===== src/rtl/unpack_bus_words_pkg.sv =====
// Shared definitions for the 64-bit word to W-bit element unpacker.
// Holds the bus width, FSM state type and the word-count helper.
package unpack_bus_words_pkg;

    localparam int BUS_W = 64;

    typedef enum logic {
        S_IDLE = 1'b0,
        S_RUN  = 1'b1
    } state_t;

    // ceil(n / 2^lg) with one spare bit, so n = all-ones cannot wrap.
    function automatic logic [32:0] ceil_div_pow2(input logic [31:0] n, input int unsigned lg);
        logic [32:0] sum;
        sum = {1'b0, n} + ((33'd1 << lg) - 33'd1);
        return sum >> lg;
    endfunction

endpackage


===== src/rtl/unpack_bus_words_lane_shifter.sv =====
// Holds the current 64-bit word and its count of unread lanes.
// A load beats a flush, and a flush beats a shift.
module lane_shifter
    import unpack_bus_words_pkg::*;
#(
    parameter int W      = 16,
    parameter int LANE_W = 3
) (
    input  logic              clk,
    input  logic              rst,
    input  logic              load,
    input  logic [BUS_W-1:0]  load_word,
    input  logic              shift,
    input  logic              flush,
    output logic [W-1:0]      word_lo,
    output logic [LANE_W-1:0] lanes
);

    localparam int R = BUS_W / W;

    logic [BUS_W-1:0] word;

    always_ff @(posedge clk or negedge rst) begin
        if (!rst) begin
            word  <= '0;
            lanes <= '0;
        end else if (load) begin
            word  <= load_word;
            lanes <= LANE_W'(R);
        end else if (flush) begin
            lanes <= '0;
        end else if (shift) begin
            word  <= word >> W;
            lanes <= lanes - 1'b1;
        end
    end

    assign word_lo = word[W-1:0];

endmodule


===== src/rtl/unpack_bus_words.sv =====
// Splits 64-bit serdes words into W-bit elements, low lane first, and emits
// exactly the commanded element count; padding lanes of the final word are dropped.
//
// Handshakes: a transfer happens on a rising edge where the producer's
// isReady and the consumer's canReceive are both 1. in_canReceive may depend
// on out_canReceive within the cycle, never on in_isReady.
module unpack_bus_words
    import unpack_bus_words_pkg::*;
#(
    parameter int W     = 16,
    parameter int CNT_W = 16
) (
    input  logic              clk,
    input  logic              rst,
    input  logic              cmd_start,
    input  logic [CNT_W-1:0]  cmd_numElems,
    output logic              cmd_canReceive,
    output logic              done,
    input  logic [BUS_W-1:0]  in,
    input  logic              in_isReady,
    output logic              in_canReceive,
    input  logic              in_isLast,
    output logic [W-1:0]      out,
    output logic              out_isReady,
    input  logic              out_canReceive,
    output logic              out_isLast,
    output logic              err_lastMismatch,
    output state_t            dbg_state
);

    localparam int          R      = BUS_W / W;
    localparam int unsigned LG     = $clog2(R);
    localparam int          LANE_W = $clog2(R + 1);

    state_t             state;
    logic [CNT_W-1:0]   elems_left;
    logic [CNT_W-1:0]   words_left;
    logic [CNT_W-1:0]   words_init;
    logic               done_r;
    logic               err_r;
    logic [LANE_W-1:0]  lanes;
    logic [W-1:0]       word_lo;
    logic               run;
    logic               out_xfer;
    logic               in_xfer;
    logic               last_xfer;

    assign run        = (state == S_RUN);
    assign words_init = CNT_W'(ceil_div_pow2(32'(cmd_numElems), LG));

    assign out_isReady = run && (lanes != '0);
    assign out_isLast  = out_isReady && (elems_left == CNT_W'(1));
    assign out_xfer    = out_isReady && out_canReceive;
    assign last_xfer   = out_xfer && out_isLast;

    // The next word may land in the same cycle the last lane leaves.
    assign in_canReceive = run && (words_left != '0) &&
                           ((lanes == '0) || ((lanes == LANE_W'(1)) && out_xfer));
    assign in_xfer       = in_isReady && in_canReceive;

    assign cmd_canReceive   = (state == S_IDLE);
    assign done             = done_r;
    assign err_lastMismatch = err_r;
    assign out              = word_lo;
    assign dbg_state        = state;

    always_ff @(posedge clk or negedge rst) begin
        if (!rst) begin
            state      <= S_IDLE;
            elems_left <= '0;
            words_left <= '0;
            done_r     <= 1'b0;
            err_r      <= 1'b0;
        end else begin
            done_r <= 1'b0;
            case (state)
                S_IDLE: begin
                    if (cmd_start) begin
                        err_r <= 1'b0;
                        if (cmd_numElems == '0) begin
                            done_r <= 1'b1;
                        end else begin
                            state      <= S_RUN;
                            elems_left <= cmd_numElems;
                            words_left <= words_init;
                        end
                    end
                end
                S_RUN: begin
                    if (in_xfer) begin
                        words_left <= words_left - 1'b1;
                        // Flag only; the counters still decide when the job ends.
                        if (in_isLast != (words_left == CNT_W'(1)))
                            err_r <= 1'b1;
                    end
                    if (out_xfer)
                        elems_left <= elems_left - 1'b1;
                    if (last_xfer) begin
                        state  <= S_IDLE;
                        done_r <= 1'b1;
                    end
                end
                default: state <= S_IDLE;
            endcase
        end
    end

    lane_shifter #(
        .W      (W),
        .LANE_W (LANE_W)
    ) u_lane_shifter (
        .clk       (clk),
        .rst       (rst),
        .load      (in_xfer),
        .load_word (in),
        .shift     (out_xfer),
        .flush     (last_xfer),
        .word_lo   (word_lo),
        .lanes     (lanes)
    );

endmodule


===== config.mk =====
export PLATFORM = asap7
export DESIGN_NAME = unpack_bus_words
export DESIGN_NICKNAME = d
export VERILOG_FILES = /design/src/rtl/unpack_bus_words_pkg.sv /design/src/rtl/unpack_bus_words_lane_shifter.sv /design/src/rtl/unpack_bus_words.sv
export SDC_FILE = /design/constraint.sdc
export NUM_CORES = 1
export LEC_CHECK = 0
export ABC_AREA = 1
export BUFFER_PORTS_ARGS = -buffer_cell BUFx4_ASAP7_75t_R
export CAP_MARGIN = 20
export CORE_UTILIZATION = 35
export CORNER = WC
export DETAILED_ROUTE_END_ITERATION = 8
export PLACE_DENSITY_LB_ADDON = 0.1
export SLEW_MARGIN = 20
export SYNTH_ARGS = -nofsm -noshare
export SYNTH_HDL_FRONTEND = slang
export SYNTH_SLANG_ARGS = --single-unit

===== constraint.sdc =====
# times in ps, capacitances in fF
create_clock -name clk -period 655 [get_ports clk]
set_input_delay 131 -clock clk [delete_from_list [all_inputs] [get_ports clk]]
set_output_delay 131 -clock clk [all_outputs]
set_load 2 [all_outputs]

==> results by group, run 1 <==
Final layout
  – Commonest non-fill, non-tap cell in the layout: NOR2x1
  – Most frequent cells in the layout: NOR2x1, BUFx4, INVx1
  – Area used by multi-input combinational logic: 51.99 um2
  – Seq. cell area: 38.67 um2
  – Area Growth Syn to Fin: 17.64%
  – Filler cells: 1551
  – Share of layout cells above drive strength 1: 25.51%
  – Post-route insts no fill: 1104
  – N_diodes: 0
  – NumNets Final: 1062

Logic synthesis
  – Sequential share of the synthesized area: 38.56%
  – Post-synthesis register bit count: 102
  – Mapped Cells: 792
  – Post-synth top area share: 38.56%
  – Top FF cell, synth: DFFASRHQNx1
  – Yosys warns: 1
  – Yosys top cell by area: DFFASRHQNx1
  – Synth cell types: 32
  – Avg Cell Area, Syn: 0.1266 um2
  – Synthesized area: 100.3 um2
  – FFs w/ async S/R, synth: 100.0%
  – Top cells by area, synth: DFFASRHQNx1, NOR2x1, AOI21x1, NAND2x1, AND2x2

Floorplan
  – FP Rows: 62
  – Starting density of the core: 35.56%
  – Die Height: 18.93 um
  – Ports: 109
  – Die width: 18.93 um
  – Die area: 358.2 um2
  – Area of the core: 282.0 um2

Timing
  – Worst-Margin Slew: 226.8 ps
  – TNS Setup: 0 ps
  – Final setup violating endpoints: 0
  – Final Slew Violations: 0
  – Slew margin rel.: 29.11%
  – Final min period: 621.4 ps
  – RSZ-0062 raised after global routing: false
  – Final worst path period share: 94.86%
  – Clk_skew: 8.528 ps
  – Fmax: 1.609 GHz
  – WHS: 36.44 ps
  – Final Hold Fails: 0

Worst setup path
  – CP most frequent cell: NAND2x2
  – Worst path cell trace: NAND2x2 > NOR2x2 > NAND2x2 > INVx2 > NAND2x1 > NAND2x2 > INVx1 > BUFx4
  – Worst setup EP type: primary output
  – Arrival time worst endpoint: 490 ps
  – CP max stage cell: DFFASRHQNx1
  – CP max FO: 6
  – Worst stage delay on the critical path: 130 ps
  – Worst Setup Start Kind: flip-flop
  – Crit path kind: reg2out
  – Worst Path Required: 524 ps

Routing
  – Detailed-route via count: 6850
  – Post-route DRC: 0
  – Iter 0 DRT Violations: 140
  – Post-Route WL: 2.107 mm
  – WL per Instance: 1.909 um
  – Vias per std cell: 6.205
  – Drt pass-1 iters: 4
  – ANT nets after route: 0

CTS
  – Inserted Clock Buffers: 9
  – Clock root buffer: BUFx4
  – Clock Tree Buf Depth: 2
  – H-tree levels: 3
  – CTS Sinks: 102
  – Worst-skew pair later-pin latency: 102 ps
  – CTS tree: built
  – Clock-pin slew on the worst setup and hold paths: 50 ps

GRT
  – First-pass GRT wire length: 3.321 mm
  – Largest net degree at the start of global routing: 46
  – Number of global-route vias before repair: 6333
  – Total GRT Usage: 7.264%
  – GRT overflow: 0

Placed design
  – HPWL after DPL: 1.564 mm
  – IO Port Bufs: 108
  – Routability Congestion: 0.5471
  – Placed cells: 1088

Flow run
  – Max-cap violations: 0

Power
  – Lkg Pwr: 1.182 uW
  – Cell area power density: 6260 nW/um2
  – Worst VDD drop: 1480 uV

Hold path
  – Type of the worst min-delay path: in2async

Run status
  – Status: finished clean
==> critical path: cells and delay by family, from the launching register on <==
family	cells	cell delay, ps
buffers and inverters	3	83
DFF	1	130
and+or+nand+nor	5	176
==> routing by layer <==
metal / part of all wire, % / vias up / global-route usage [%] / routed length, um
M6: 0 / 0 / 0 / 0
M7: 0 / - / 0 / 0
M2: 47 / 3809 / 19.00 / 1000
M3: 44 / 247 / 12.97 / 926
M5: 3.5 / 0 / 2.283 / 74
M4: 5.0 / 67 / 1.531 / 106
M1: - / 2727 / - / -
==> sequential cells by signal (all words and copies together), names as in the netlist <==
register and flops:
u_lane_shifter.lanes 3, err_lastMismatch 1, u_lane_shifter.word 64, done 1, words_left 16, dbg_state 1, elems_left 16
==> stage by stage <==
stage / utilization, % / area, um2 / power, uW / setup slack, ps
4_1_cts: 41.80 / 117.9 / 744.6 / 17.07
6_report: 41.83 / 118.0 / 738.4 / 33.65
3_3_place_gp: 41.24 / 116.3 / 664.4 / 81.60
2_1_floorplan: - / 104.7 / 609.7 / 156.1
5_1_grt: 41.83 / 118.0 / 774.3 / 3.595
3_5_place_dp: 41.24 / 116.3 / 665.1 / 73.31
==> final timing paths <==
check | slack, ps | depth (start not counted) | end | start
hold / removal | 36 | 1 | elems_left[12] | rst
max in group asynchronous | 462 | 2 | u_lane_shifter.word[12] | rst
hold reg to reg | 82 | 1 | elems_left[13] | elems_left[13]
setup / recovery | 34 | 8 | in_canReceive | words_left[1]
setup reg to reg | 80 | 10 | u_lane_shifter.word[55] | words_left[1]
min in group clk | 60 | 3 | u_lane_shifter.word[42] | in[42]
==> synthesized netlist by cell type, types with 2 or more instances <==
master,number
AOI22x1,4
AO22x1,2
NAND3x1,5
AND3x1,14
AOI21x1,91
INVx2,2
AO21x1,41
OA21x2,16
XOR2x2,10
NAND2x1,77
NOR2x2,3
AND4x1,8
OR3x1,6
BUFx2,34
AND2x2,57
OR2x2,5
NOR3x1,4
NOR2x1,133
BUFx6f,7
OAI22x1,2
BUFx3,10
DFFASRHQNx1,102
NAND2x2,4
INVx1,112
OAI21x1,27
AO21x2,10
==> kinds of logic after synthesis <==
logic type	Yosys count	synth area share [%]
simple gates	316	28.74
compound gates	195	21.34
buf+inv	167	9.552
flops	102	38.56
xor+xnor	11	1.759
other cells	1	0.04362
==> power by group <==
| part | switching [uW] | total, uW | internal (uW) |
|---|---|---|---|
| clock network | 55.0 | 80.0 | 25.0 |
| registers | 44.7 | 271 | 226 |
| logic | 212 | 388 | 175 |
==> timing repair <==
item                                    CTS  global route
setup buffers                             0             1
gates resized for setup                   0             0
endpoints found under the setup margin    0             1
hold buffers                              0             0
==> layout make-up <==
class,instances,area share (%)
clock inverters,6,0.5685
flip-flops and latches,102,32.78
well taps,124,3.065
clock buffers,9,0.7786
inverters,115,4.338
tie cells,102,3.782
multi-input cells,522,44.07
repair buffers,124,10.62
No activity file was read; power rests on OpenSTA's default activity.
==> inputs of run 2 (changes only) <==
MAX_ROUTING_LAYER = M5   (was default)
==> results by group, run 2 (synthesis gave the netlist of run 1 again) <==
Worst setup path
  – Worst r2r path cells: 10 (unchanged)
  – Crit path kind: reg2out
  – Worst flop-to-flop path startpoint: words_left[0]
  – R2R Setup Slk: 83 ps (+3 ps)
  – Arrival time worst endpoint: 494 ps (+3 ps)
  – Worst Setup Start Kind: flip-flop
  – Worst Path Required: 524 ps (about the same)
  – Worst setup EP type: primary output
  – CP max FO: 6 (unchanged)
  – Worst reg2reg endpoint: u_lane_shifter.word[55]

GRT
  – GR Util M4: 1.531% (unchanged)
  – Largest net degree at the start of global routing: 57 (+24%)
  – Total GRT Usage: 9.601% (+2.3 points)
  – M3 usage: 13.36% (+0.38 points)
  – GRT overflow: 0 (unchanged)
  – Number of global-route vias before repair: 6467 (+2.1%)
  – Most Crowded Layer GR: M2
  – GR Layer Usage M2: 19.37% (+0.37 points)
  – First-pass GRT wire length: 3.392 mm (+2.1%)

Final layout
  – Filler cells: 1541 (-0.64%)
  – Commonest non-fill, non-tap cell in the layout: NOR2x1
  – Reg with most FFs: u_lane_shifter.word
  – Max FFs per register: 64 (unchanged)
  – Most frequent cells in the layout: NOR2x1, BUFx4, INVx1
  – N_diodes: 0 (unchanged)
  – Post-route insts no fill: 1109 (+0.45%)
  – Share of layout cells above drive strength 1: 25.89% (+0.38 points)
  – Registers with the most flip-flops: u_lane_shifter.word x64, elems_left x16, words_left x16
  – NumNets Final: 1066 (+0.38%)
  – Area Growth Syn to Fin: 19.26%

Routing
  – Detailed-route via count: 6832 (-0.26%)
  – Post-Route WL: 2.120 mm (+0.62%)
  – Vias per std cell: 6.161 (-0.71%)
  – Drt pass-1 iters: 3 (-1)
  – WL per Instance: 1.912 um (+0.16%)
  – Post-route DRC: 0 (unchanged)
  – ANT nets after route: 0 (unchanged)
  – Iter 0 DRT Violations: 109 (-22%)

Placed design
  – IO Port Bufs: 108 (unchanged)
  – Routability Congestion: 0.5972 (+9.2%)
  – Placed cells: 1088 (unchanged)
  – HPWL after DPL: 1.554 mm (-0.63%)

Flow run
  – Max-cap violations: 0 (unchanged)

Floorplan
  – Area of the core: 282.0 um2 (unchanged)
  – Starting density of the core: 35.56% (unchanged)
  – Ports: 109 (unchanged)
  – FP Rows: 62 (unchanged)
  – Die Height: 18.93 um (unchanged)
  – Die width: 18.93 um (unchanged)
  – Die area: 358.2 um2 (unchanged)

Timing
  – Final setup violating endpoints: 0 (unchanged)
  – Final worst path period share: 95.35% (+0.49 points)
  – Clk_skew: 9.741 ps (+1.212 ps)
  – Slew margin rel.: 31.95% (+2.8 points)
  – Fmax: 1.601 GHz (-0.51%)
  – Final min period: 624.5 ps (+3.179 ps)
  – Worst-Margin Slew: 217.8 ps (-9.081 ps)
  – TNS Setup: 0 ps (unchanged)
  – Final Hold Fails: 0 (unchanged)
  – Final Slew Violations: 0 (unchanged)

CTS
  – CTS Sinks: 102 (unchanged)
  – CTS tree: built
  – Inserted Clock Buffers: 9 (unchanged)
  – Worst-skew pair later-pin latency: 104 ps (+2 ps)
  – Cts hold-fix bufs: 0 (unchanged)
  – Clock Tree Buf Depth: 2 (unchanged)
  – Clock-pin slew on the worst setup and hold paths: 52 ps (+3 ps)
  – Clock root buffer: BUFx4
  – Post-CTS setup buffer count: 0 (unchanged)
  – Post_cts resized: 0 (unchanged)
  – H-tree levels: 3 (unchanged)

Hold path
  – Type of the worst min-delay path: in2async

Power
  – Worst VDD drop: 1484 uV (+0.24%)
  – Lkg Pwr: 1.203 uW (+1.7%)
  – Cell area power density: 6261 nW/um2 (about the same)

Run status
  – Status: finished clean
==> run 2: cell types whose count changed in the layout (fill, tap and decap cells not counted) <==
cell,before,now
CKINVDCx10,0,1
INVx8,2,0
BUFx2,7,10
BUFx6f,1,2
CKINVDCx6p67,0,1
BUFx3,3,2
CKINVDCx5p33,0,1
BUFx8,0,1
BUFx16f,0,2
BUFx5,5,4
INVx5,2,1
INVx4,3,2
INVx6,0,1
==> run 2: worst max-delay path by stage <==
stage                                          to  depth (start not counted)            start  slack [ps]
after detailed placement  u_lane_shifter.word[58]                         10    words_left[0]          76
after CTS                           in_canReceive                          8    words_left[0]          14
after global routing                in_canReceive                          8    words_left[0]        -0.1
after global placement              elems_left[8]                          9  cmd_numElems[1]          80
final                               in_canReceive                          8    words_left[0]          30
after floorplan           u_lane_shifter.word[10]                         11    words_left[0]         156
==> run 2: cell type report <==
class / instances / area [um2] / area share, %
Tie cell: 102 / 4.461 / 3.730
Tap cell: 124 / 3.616 / 3.023
Timing Repair Buffer: 128 / 13.33 / 11.14
Clock inverter: 6 / 1.327 / 1.109
Sequential cell: 102 / 38.67 / 32.33
Inverter: 115 / 5.118 / 4.279
Multi-Input combinational cell: 522 / 51.99 / 43.47
Clock buffer: 10 / 1.094 / 0.9143
==> run 2: through the flow <==
stage | hold WS, ps | utilization [%] | instance area (um2) | setup WS (ps) | power, uW
2_1_floorplan | 77.27 | - | 104.7 | 156.1 | 609.7
3_3_place_gp | 83.14 | 41.24 | 116.3 | 80.29 | 664.5
3_5_place_dp | 83.01 | 41.24 | 116.3 | 76.49 | 664.7
4_1_cts | 52.64 | 42.10 | 118.7 | 13.62 | 752.1
5_1_grt | 8.494 | 42.41 | 119.6 | -0.1382 | 785.0
6_report | 17.27 | 42.41 | 119.6 | 30.47 | 748.8
==> run 2: metal layers <==
metal | vias up | part of all wire, % | wire length [um]
M5 | 0 | 3.0 | 64
M2 | 3761 | 49 | 1033
M1 | 2736 | - | -
M6 | 0 | 0 | 0
M4 | 70 | 4.7 | 99
M3 | 265 | 43 | 922
M7 | - | 0 | 0
==> run 2: worst max-delay path, cell delays in order (launching register included) <==
cell         delay [ps]
DFFASRHQNx1         128
NAND2x2              44
NOR2x2               38
NAND2x2              41
INVx2                21
NAND2x1              31
NAND2x2              25
INVx1                22
BUFx4                40
==> run 2: power by group <==
part | total [uW] | switching [uW] | internal [uW]
sequential | 270 | 44.5 | 226
clock | 88.0 | 58.0 | 29.9
combinational | 390 | 213 | 177
